$ cat src/rtl/serial_adder_pkg.sv
// Shared definitions for the bit-serial arithmetic units.
// The state codes are kept stable because other serial units reuse them.
package serial_adder_pkg;
    localparam logic [1:0] S_IDLE = 2'd0;
    localparam logic [1:0] S_RUN  = 2'd1;
    localparam logic [1:0] S_DONE = 2'd2;
endpackage

$ cat src/rtl/serial_adder_full_add.sv
// Single-bit full adder cell.
// It is purely combinational and has the same port layout as the full subtractor cell.
module full_add (
    input  logic a,
    input  logic b,
    input  logic cin,
    output logic s,
    output logic cout
);
    assign s    = a ^ b ^ cin;
    assign cout = (a & b) | (cin & (a ^ b));
endmodule

$ cat src/rtl/serial_adder.sv
// Bit-serial WIDTH-bit adder. It handles one bit per clock, starting with the LSB, through one full-adder cell.
// The result is presented together with a one-cycle done pulse.
module serial_adder
    import serial_adder_pkg::*;
#(
    parameter int WIDTH = 8
) (
    input  logic             clk,
    input  logic             rst,
    input  logic             start,
    input  logic [WIDTH-1:0] a,
    input  logic [WIDTH-1:0] b,
    input  logic             cin,
    output logic             busy,
    output logic             done,
    output logic [WIDTH-1:0] sum,
    output logic             cout
);
    localparam int CNT_W = $clog2(WIDTH + 1);

    logic [1:0]       state;
    logic [WIDTH-1:0] a_sh, b_sh, s_sh, s_nxt;
    logic             carry, fa_s, fa_co, last;
    logic [CNT_W-1:0] cnt;

    full_add u_fa (
        .a    (a_sh[0]),
        .b    (b_sh[0]),
        .cin  (carry),
        .s    (fa_s),
        .cout (fa_co)
    );

    // The sum bits enter at the MSB, so after WIDTH shifts bit 0 is in place.
    assign s_nxt = {fa_s, s_sh[WIDTH-1:1]};
    assign last  = (cnt == CNT_W'(WIDTH - 1));
    assign busy  = (state == S_RUN);
    assign done  = (state == S_DONE);

    always_ff @(posedge clk) begin
        if (rst) begin
            state <= S_IDLE;
            a_sh  <= '0;
            b_sh  <= '0;
            s_sh  <= '0;
            carry <= 1'b0;
            cnt   <= '0;
            sum   <= '0;
            cout  <= 1'b0;
        end else begin
            case (state)
                S_IDLE, S_DONE: begin
                    if (start) begin
                        a_sh  <= a;
                        b_sh  <= b;
                        s_sh  <= '0;
                        carry <= cin;
                        cnt   <= '0;
                        state <= S_RUN;
                    end else begin
                        state <= S_IDLE;
                    end
                end
                S_RUN: begin
                    a_sh  <= a_sh >> 1;
                    b_sh  <= b_sh >> 1;
                    s_sh  <= s_nxt;
                    carry <= fa_co;
                    cnt   <= cnt + CNT_W'(1);
                    // The result registers are written only on the final bit, so they never hold a partial sum.
                    if (last) begin
                        sum   <= s_nxt;
                        cout  <= fa_co;
                        state <= S_DONE;
                    end
                end
                default: state <= S_IDLE;
            endcase
        end
    end
endmodule

$ cat config.mk
export PLATFORM = ihp-sg13g2
export DESIGN_NAME = serial_adder
export DESIGN_NICKNAME = d
export VERILOG_FILES = /design/src/rtl/serial_adder_pkg.sv /design/src/rtl/serial_adder_full_add.sv /design/src/rtl/serial_adder.sv
export SDC_FILE = /design/constraint.sdc
export NUM_CORES = 1
export LEC_CHECK = 0
export BUFFER_PORTS_ARGS = -buffer_cell sg13g2_buf_2
export CORE_MARGIN = 20
export CORE_UTILIZATION = 56
export DETAILED_ROUTE_END_ITERATION = 6
export PLACE_DENSITY = 0.86
export SYNTH_ARGS = -nofsm -noshare
export SYNTH_HDL_FRONTEND = slang
export SYNTH_SLANG_ARGS = --single-unit
$ cat constraint.sdc
create_clock -name clk -period 1 [get_ports clk]
set_input_delay 0.15 -clock clk [delete_from_list [all_inputs] [get_ports clk]]
set_output_delay 0.15 -clock clk [all_outputs]
set_load 0.03 [all_outputs]
==> results of run 1 <==
==> cell usage after synthesis, drive strengths merged <==
library cell,instances
tiehi,1
nor2,43
or3,1
nor2b,2
a21oi,16
nand3b,1
nand3,2
dfrbpq,39
nand2b,3
nand2,21
buf,12
nand4,1
o21ai,2
mux2,14
nor3,16
xnor2,3
inv,1
a22oi,9
==> area by class of cell <==
cell class,count,area [um^2]
inverters,1,7.26
multi-input cells,134,1280
fillers,240,1340
repair buffers,56,555
clock inverters,1,5.44
flip-flops and latches,39,1910
clock buffers,9,131
tie cells,39,283
==> power by group through the flow <==
| stage | Sequential (uW) | Combinational [uW] | Clock [uW] |
|---|---|---|---|
| 3_5_place_dp | 2250 | 280 | 0 |
| 2_1_floorplan | 2240 | 198 | 0 |
| 3_3_place_gp | 2250 | 273 | 0 |
| 4_1_cts | 2220 | 286 | 679 |
| 5_1_grt | 2230 | 330 | 733 |
| 6_report | 2230 | 297 | 657 |
==> metrics by stage <==
step / setup slack, ns / std cells / utilization / power [uW]
3_3_place_gp: 0.0868 / 267 / 0.721 / 2520
4_1_cts: 0.00342 / 278 / 0.749 / 3190
6_report: 0.0640 / 279 / 0.758 / 3180
5_1_grt: 0.00148 / 279 / 0.758 / 3290
2_1_floorplan: 0.159 / 225 / - / 2440
3_5_place_dp: 0.0614 / 267 / 0.721 / 2530
==> how the worst max path moves through the flow <==
stage,end,slack (ns),cells past startpoint
after floorplan,carry,0.16,5
after global placement,cnt[1],0.09,5
after detailed placement,sum[3],0.06,5
after CTS,sum[1],0.003,6
after global routing,busy,0.001,4
final,busy,0.06,4
==> cells in the final DEF, fill, tap and decap left out <==
| cell | instances |
|---|---|
| nor2_2 | 1 |
| o21ai_1 | 2 |
| tiehi | 39 |
| nor2_1 | 42 |
| or3_1 | 1 |
| inv_1 | 1 |
| dfrbpq_2 | 1 |
| nor2b_1 | 2 |
| nand4_1 | 1 |
| xnor2_1 | 3 |
| dfrbpq_1 | 38 |
| nand3b_1 | 1 |
| buf_8 | 5 |
| buf_2 | 33 |
| buf_1 | 17 |
| mux2_1 | 14 |
| nand3_1 | 2 |
| nor3_1 | 15 |
| nand2_1 | 21 |
| a22oi_1 | 9 |
| nand2b_2 | 1 |
| buf_4 | 10 |
| nor3_2 | 1 |
| inv_2 | 1 |
| a21oi_1 | 16 |
| nand2b_1 | 2 |
==> timing repair <==
action,CTS,global route
pin swaps,0,1
resized for setup,2,8
setup buffers,1,1
setup endpoints to repair,1,13
==> metal layers <==
metal / vias up / track usage / share of wire
Metal4: 3 / 0 / 0.017
Metal1: 804 / - / -
Metal2: 613 / 0.156 / 0.56
Metal5: - / 0 / 0.0049
Metal3: 22 / 0.0893 / 0.42
==> state kept, by name, summed over array words and instances (netlist names) <==
name	count
cnt	4
cout	1
s_sh	7
state	2
a_sh	8
carry	1
b_sh	8
sum	8
==> critical path, cell delays in order (launching register included) <==
cell and delay [ns]:
dfrbpq_1 0.17, nand2b_2 0.12, inv_2 0.08, buf_8 0.09
buf_4 0.10
==> cell families after synthesis <==
family / after synthesis
AND/OR/NAND/NOR: 90
flip-flops: 39
AO/OA/AOI/OAI: 27
multiplexers: 14
buffers and inverters: 13
XOR/XNOR: 3
other: 1
==> results.md, run 1 <==
* Worst hold path type: in -> reg
* Worst skew pair latency at 0.22 ns
* DP HPWL at 4310 um
* Vias/cell at 5.17
* Die extent in y at 117 um
* Crit Path Class: reg -> out
* Antenna cell count at 0
* Syn_area_per_cell at 17.8 um^2
* Std-Cell Rows at 19
* Int Pwr at 2670 uW
* Seq/Total Area, Yosys at 0.573
* CTS Buf Count at 9
* Die width at 117 um
* Hold depth at 2
* Total gr overflow at 0
* Initial core utilization at 0.604
* Max transition margin at 0.935
* Final Setup Violations at 0
* Sw frac at 0.159
* Proportion of layout cells with a drive suffix above 1 at 0.190
* Simple-Gate Fraction of Synth Area at 0.217
* Clock power frac at 0.207
* Antenna Nets Post-Route at 0
* CTS Sinks at 39
* Fin Setup TNS at 0 ns
* Post-synthesis compound-gate area fraction at 0.0783
* Startpoint types: flip-flop
* Synthesized area at 3330 um^2
* Tap cells at 0
* Fin crit share at 0.936
* Clock-pin slew on the worst setup and hold paths at 0.04 ns
* All-layer global routing usage at 0.0591
* Worst r2r src: state[1]
* Placed inst area at 3980 um^2
* Final net count at 300
* Hold buffer count at cts at 0
* Metal2 wire length at 3070 um
* Residual DRC count at 0
* Boundary pin count at 31
* Worst R2R End: cnt[2]
* Area share of the largest cell type after synthesis at 0.573
* CP max FO at 6
* Post-synth top area cell: dfrbpq_1
* WP data required at 0.85 ns
* Final min period at 0.936 ns
* Run status: complete, no violations
* Comb pwr share at 0.093
* PD cells at 761 nW/um^2
* Port Buffer Count at 30
* Global placer's final weighted congestion at 0.492
* Hold path start: rst
* Post-Synthesis Cells at 187
* Standby leakage power at 0.107 uW
* Slew Limit Fails at 0
* Post-synthesis mux area share at 0.0762
* Post-synthesis xor/xnor area fraction at 0.0131
* Metal4 WL post-DR at 91 um
* Max cap viols at 0
* Critical Path AT at 0.79 ns
* Reg-to-reg setup timing slack at 0.08 ns
* Worst Clk Skew at 0.00675 ns
* Synth cell types at 23
* CTS tree: built
* Initial antenna violation count at 0
* Clock Path Buffers at 2
* Final hold slack at 0.110 ns
* Root Driver: buf_4
* WL Metal3 at 2300 um
* Vias in the first global route at 1497
* Layout area overhead at 25.4%
* YS warnings at 1
* Synth Register Bits at 39
* Fmax at 1070 MHz
* Worst Hold Path EP: a_sh[7]
* Pin count of the biggest net entering global routing at 9
* Vias post-DR at 1442
* Pins over their fanout limit at 0
* First-pass GRT wire length at 8930 um
* Final WL at 5490 um
* Die area at 13700 um^2
* Slew at the pin closest to its max-slew limit at 0.164 ns
* Area of the core at 5520 um^2
* Hold Vio Cnt, Final at 0
* RSZ-0062 raised after global routing: false
* Ranking of synthesized cells by area: dfrbpq_1 57%, nor2_1 9.4%, mux2_1 7.6%
* Main combinational cell family by area after synthesis: simple AND/OR/NAND/NOR gates
* Initial DRC count at 67
* Post-DR wirelength/cell at 19.7 um
* Path depth of the worst reg2reg path at 6
* Worst setup EP type: output port
* Sequential power share at 0.700
* Critical Path Source: state[1]
* TritonRoute pass-1 iters at 4
* VDD IR max at 10400 uV
* Psw at 507 uW
* Fin area at 4180 um^2
* Htree depth at 3
(Power assumes the default switching activity.)
==> run 2: changes to the inputs <==
Settings changed: BUFFER_PORTS_ARGS -buffer_cell sg13g2_buf_2 to -buffer_cell sg13g2_buf_1.
==> run 2 against run 1 <==
  * Clock skew is 0.0029 ns lower
  * Via count is 2.2% higher
  * Worst hold slack better by 0.0080 ns
  * Total power is 0.44% higher
  * Worst setup slack worse by 0.0024 ns
  * Largest cell class unchanged
  * Largest power group unchanged
  * Highest routed layer is now Metal4
==> results.md, run 2 (same netlist as run 1, synthesis figures left out) <==
* Run status: complete, no violations
* Worst r2r src: state[1]
* Slew Limit Fails at 0 (unchanged)
* CTS Buf Count at 9 (unchanged)
* Hold Vio Cnt, Final at 0 (unchanged)
* Most crowded layer after global routing: Metal2
* Worst setup EP type: flip-flop
* Startpoint types: flip-flop
* WP data required at 1.10 ns (+0.25 ns)
* Place WS at -0.0400 ns (-0.101 ns)
* Top flop regs: a_sh (8), b_sh (8), sum (8)
* Layout area overhead at 24.9%
* Worst hold path type: in -> reg
* Global placer's final weighted congestion at 0.489 (-0.63%)
* Initial antenna violation count at 0 (unchanged)
* Die extent in y at 117 um (unchanged)
* VDD IR max at 7920 uV (-24%)
* Final WL at 5930 um (+8.0%)
* All-layer global routing usage at 0.0639 (+0.00482)
* Die width at 117 um (unchanged)
* Port Buffer Count at 30 (unchanged)
* Fmax at 1070 MHz (-0.25%)
* Max transition margin at 0.930 (-0.00446)
* Most common cell after layout, fill and taps aside: nor2_1
* Reg-to-reg setup timing slack at 0.06 ns (-0.02 ns)
* Boundary pin count at 31 (unchanged)
* Htree depth at 3 (unchanged)
* Most frequent cells in the layout: 42 x nor2_1, 41 x buf_1, 39 x tiehi
* Path depth of the worst reg2reg path at 6 (unchanged)
* DP HPWL at 4420 um (+2.6%)
* Initial core utilization at 0.604 (unchanged)
* First-pass GRT wire length at 9530 um (+6.8%)
* Grt Metal4 use at 0 (unchanged)
* Final hold slack at 0.118 ns (+0.00801 ns)
* GR Metal2 Demand/Resource at 0.174 (+0.0182)
* Metal3 GRT Util at 0.0924 (+0.00310)
* Clock-pin slew on the worst setup and hold paths at 0.04 ns (about the same)
* Pin count of the biggest net entering global routing at 9 (unchanged)
* Vias post-DR at 1474 (+2.2%)
* Final Instance Count excl. Fillers at 279 (unchanged)
* CTS tree: built
* Tap cells at 0 (unchanged)
* Worst R2R End: sum[4]
* Capture point of the worst path: sum[4]
* Std-Cell Rows at 19 (unchanged)
* Total gr overflow at 0 (unchanged)
* PD cells at 767 nW/um^2 (+0.79%)
* Placed inst area at 3950 um^2 (-0.73%)
* Clock Path Buffers at 2 (unchanged)
* Critical Path AT at 1.04 ns (+0.25 ns)
* Cells after DPL at 267 (unchanged)
* Worst skew pair latency at 0.22 ns (about the same)
* Proportion of layout cells with a drive suffix above 1 at 0.111 (-0.0789)
* Post-DR wirelength/cell at 21.2 um (+8.0%)
* Final min period at 0.938 ns (+0.00239 ns)
* Slew at the pin closest to its max-slew limit at 0.175 ns (+0.0112 ns)
* Antenna cell count at 0 (unchanged)
* Root Driver: buf_4
* Residual DRC count at 0 (unchanged)
* Vias in the first global route at 1536 (+2.6%)
* Fin area at 4160 um^2 (-0.35%)
* Vias/cell at 5.28 (+2.2%)
* Worst Clk Skew at 0.00382 ns (-0.00293 ns)
* Post-Route Utilization at 0.755 (-0.00263)
* Max cap viols at 0 (unchanged)
* Die area at 13700 um^2 (unchanged)
* CP max FO at 8 (+2)
* CTS Sinks at 39 (unchanged)
* Critical Path Source: state[1]
* TritonRoute pass-1 iters at 4 (unchanged)
* Hold buffer count at cts at 0 (unchanged)
* Pins over their fanout limit at 0 (unchanged)
* Area of the core at 5520 um^2 (unchanged)
* Final Setup Violations at 0 (unchanged)
* RSZ-0062 raised after global routing: true
* Final setup margin at 0.0616 ns (-0.00239 ns)
* Antenna Nets Post-Route at 0 (unchanged)
* Initial DRC count at 54 (-19%)
* Crit Path Class: reg -> reg
* Fin crit share at 0.938 (+0.00239)
* Standby leakage power at 0.105 uW (-1.8%)
* Final net count at 300 (unchanged)
[run 2: worst min path at each step]
stage / startpoint / end / slack [ns] / depth (start not counted)
2_1_floorplan: s_sh[1] / sum[0] / 0.27 / 2
3_3_place_gp: s_sh[1] / sum[0] / 0.28 / 2
3_5_place_dp: s_sh[1] / sum[0] / 0.28 / 2
4_1_cts: a[7] / a_sh[7] / 0.11 / 3
5_1_grt: a[7] / a_sh[7] / 0.11 / 3
6_report: a[7] / a_sh[7] / 0.12 / 3
[run 2: repair_timing]
action / 4_1_cts / 5_1_grt
endpoints found under the hold margin: 0 / 0
gates resized for setup: 3 / 10
setup endpoints to repair: 1 / 28
setup buffers: 2 / 0
[run 2: critical path, cell delays in order, from the launching register on]
cell      delay [ns]
dfrbpq_1        0.18
nand2b_2        0.13
buf_4           0.10
or3_1           0.17
buf_4           0.11
nand2_1         0.04
a21oi_1         0.07
[run 2: cell type report]
type                    instances  area, um^2
tie cells                      39         283
flip-flops and latches         39        1910
fillers                       251        1350
clock inverters                 1        5.44
inverters                       1        7.26
repair buffers                 56         532
multi-input cells             134        1290
clock buffers                   9         131
[run 2: stage by stage]
step                power (uW)  setup TNS (ns)
floorplan                 2440               0
global placement          2520               0
detailed placement        2530         -0.0654
CTS                       3200               0
global route              3310        -0.00230
finish                    3190               0
[run 2: per-layer routing]
| metal | vias up | routed length, um |
|---|---|---|
| Metal4 | 0 | 177 |
| Metal3 | 38 | 2460 |
| Metal1 | 806 | - |
| Metal5 | - | 0 |
| Metal2 | 630 | 3290 |
[run 2: power breakdown]
| part | internal, uW | total (uW) | switching [uW] |
|---|---|---|---|
| Clock | 332 | 663 | 331 |
| Sequential | 2200 | 2230 | 29.9 |
| Combinational | 147 | 304 | 157 |
| Total | 2680 | 3190 | 518 |
==> run 3: changes to the inputs <==
Settings changed: ABC_AREA set to 1, CORE_ASPECT_RATIO set to 0.9, CORE_UTILIZATION 56 to 55, PLACE_DENSITY 0.86 to 0.8.
==> run 3 against run 2 <==
  * Area after synthesis decreased by 3.0%
  * Non-clock buffer count unchanged
  * Synthesized cell count increased by 5.3%
  * Critical endpoint is now sum[0]
  * Largest cell class unchanged
==> results.md, run 3 <==
* Post-Synthesis Cells at 197 (+5.3%)
* All-layer global routing usage at 0.0614 (-0.00255)
* Final min period at 0.929 ns (-0.00912 ns)
* Place WS at 0.0610 ns (+0.101 ns)
* Total gr overflow at 0 (unchanged)
* Worst skew pair latency at 0.23 ns (about the same)
* TritonRoute pass-1 iters at 4 (unchanged)
* Clock-pin slew on the worst setup and hold paths at 0.04 ns (about the same)
* Vias/cell at 5.09 (-3.7%)
* YS warnings at 1 (unchanged)
* Initial DRC count at 75 (+39%)
* FILL cells at 282 (+12%)
* Boundary pin count at 31 (unchanged)
* Pins over their fanout limit at 0 (unchanged)
* Initial core utilization at 0.589 (-0.0150)
* CTS Buf Count at 9 (unchanged)
* Pin count of the biggest net entering global routing at 9 (unchanged)
* Residual DRC count at 0 (unchanged)
* Standby leakage power at 0.102 uW (-2.7%)
* Vias in the first global route at 1507 (-1.9%)
* Area of the core at 5490 um^2 (-0.53%)
* CTS Sinks at 39 (unchanged)
* Synth cell types at 22 (-4.3%)
* Final Setup Violations at 0 (unchanged)
* Root Driver: buf_4
* Vias post-DR at 1481 (+0.47%)
* WP buf/inv at 4 (+2)
* Global placer's final weighted congestion at 0.484 (-1.1%)
* Die area at 13600 um^2 (-0.75%)
* Ranking of synthesized cells by area: dfrbpq_1 59%, o21ai_1 8.7%, nand2_1 8.3%
* Die width at 121 um (+3.1%)
* Port Buffer Count at 30 (unchanged)
* Std-Cell Rows at 18 (-1)
* Synth Register Bits at 39 (unchanged)
* Initial antenna violation count at 0 (unchanged)
* Max transition margin at 0.928 (-0.00213)
* VDD IR max at 8090 uV (+2.2%)
* Post-synth top area cell: dfrbpq_1
* Htree depth at 3 (unchanged)
* Fin crit share at 0.929 (-0.00912)
* Antenna Nets Post-Route at 0 (unchanged)
* Proportion of layout cells with a drive suffix above 1 at 0.0962 (-0.0149)
* Antenna cell count at 0 (unchanged)
* Max cap viols at 0 (unchanged)
* Most common cell in the netlist: dfrbpq_1
* Hold Vio Cnt, Final at 0 (unchanged)
* Top flop regs: a_sh (8), b_sh (8), sum (8)
* Final WL at 5630 um (-5.0%)
* PD cells at 777 nW/um^2 (+1.3%)
* Clock Path Buffers at 2 (unchanged)
* Final Instance Count excl. Fillers at 291 (+4.3%)
* Power, Total at 3140 uW (-1.6%)
* Most common cell after layout, fill and taps aside: buf_1
* Post-synth top cells: 39 x dfrbpq_1, 37 x nand2_1, 31 x o21ai_1
* Worst Clk Skew at 0.00415 ns (+0.000322 ns)
* Post-DR wirelength/cell at 19.3 um (-8.9%)
* CP cell instances: inv_2, nand2_2, inv_4, nand3b_1, buf_2, buf_1, nor2_2, nor3_2
* Final setup margin at 0.0708 ns (+0.00912 ns)
* DP HPWL at 4290 um (-3.1%)
* Seq/Total Area, Yosys at 0.591 (+0.0177)
* Critical Path AT at 1.04 ns (about the same)
* Crit-path slowest cell: dfrbpq_1
* Cells after DPL at 277 (+3.7%)
* Worst hold path type: in -> reg
* Fmax at 1080 MHz (+0.98%)
* Die extent in y at 113 um (-3.8%)
* Slew at the pin closest to its max-slew limit at 0.181 ns (+0.00534 ns)
* CP max FO at 6 (-2)
* Synthesized area at 3230 um^2 (-3.0%)
* Syn_area_per_cell at 16.4 um^2 (-7.9%)
* Final net count at 312 (+4.0%)
* Worst setup EP type: flip-flop
* CTS tree: built
* Crit Path Class: reg -> reg
* Hold buffer count at cts at 0 (unchanged)
* Startpoint types: flip-flop
* Run status: complete, no violations
* Layout area overhead at 25.0% (about the same)
* Slowest stage delay, CP at 0.18 ns (about the same)
* WP data required at 1.11 ns (about the same)
* First-pass GRT wire length at 9030 um (-5.3%)
* Area share of the largest cell type after synthesis at 0.591 (+0.0177)
* Tap cells at 0 (unchanged)
* Most frequent cells in the layout: 47 x buf_1, 39 x dfrbpq_1, 39 x tiehi
* Final hold slack at 0.125 ns (+0.00631 ns)
* CP delay by family, top: buffers and inverters
* Top FF cell, synth: dfrbpq_1
* Slew Limit Fails at 0 (unchanged)
-- run 3: kinds of logic (layout without fill, tap and decap cells) --
family          count (synthesis)  count (layout)  share of synthesized area
compound gates                 58              58                      0.167
flops                          39              39                      0.591
buf+inv                        22              78                     0.0471
other cells                     1              39                    0.00224
simple gates                   77              77                      0.192
-- run 3: through the flow --
| step | setup TNS, ns | instance area, um^2 | util |
|---|---|---|---|
| after global placement | 0 | 3830 | 0.699 |
| after CTS | 0 | 3980 | 0.725 |
| final | 0 | 4040 | 0.737 |
| after global routing | -0.0338 | 4040 | 0.737 |
| after floorplan | 0 | 3510 | - |
| after detailed placement | 0 | 3830 | 0.699 |
-- run 3: metal layers --
layer	vias up	wire length (um)	track usage
Metal1	845	-	-
Metal2	623	3210	0.155
Metal3	13	2350	0.0973
Metal4	0	71	0
Metal5	-	0	0
-- run 3: where the power goes --
part | switching, uW | internal, uW
clock | 338 | 332
sequential | 26.7 | 2200
combinational | 155 | 93.7
total | 520 | 2620
-- run 3: what timing repair did --
| item | in CTS | in global routing |
|---|---|---|
| gates cloned | 0 | 0 |
| pin swaps | 0 | 3 |
| setup buffers | 0 | 4 |
| gates resized for setup | 3 | 9 |
| endpoints found under the setup margin | 1 | 23 |
-- run 3: layout make-up --
cell class / instances / area [um^2] / share of cell area
clock buffer: 9 / 131 / 0.0323
clock inverter: 1 / 5.44 / 0.00135
inverter: 12 / 74.4 / 0.0184
multi-input combinational: 135 / 1180 / 0.291
sequential: 39 / 1910 / 0.473
tie: 39 / 283 / 0.0700
timing repair buffer: 56 / 463 / 0.114
-- run 3: path summary, 6_finish.rpt --
| path | from | to | slack, ns | depth (start not counted) |
|---|---|---|---|---|
| hold / removal | b[7] | b_sh[7] | 0.12 | 3 |
| setup / recovery | state[1] | sum[0] | 0.07 | 8 |
| hold reg to reg | a_sh[3] | a_sh[2] | 0.29 | 2 |
| setup reg to reg | state[1] | sum[0] | 0.07 | 8 |
-- run 3: tightest hold or removal path: stages --
cell     delay (ns)
buf_1          0.05
a22oi_1        0.08
nor2_1         0.04
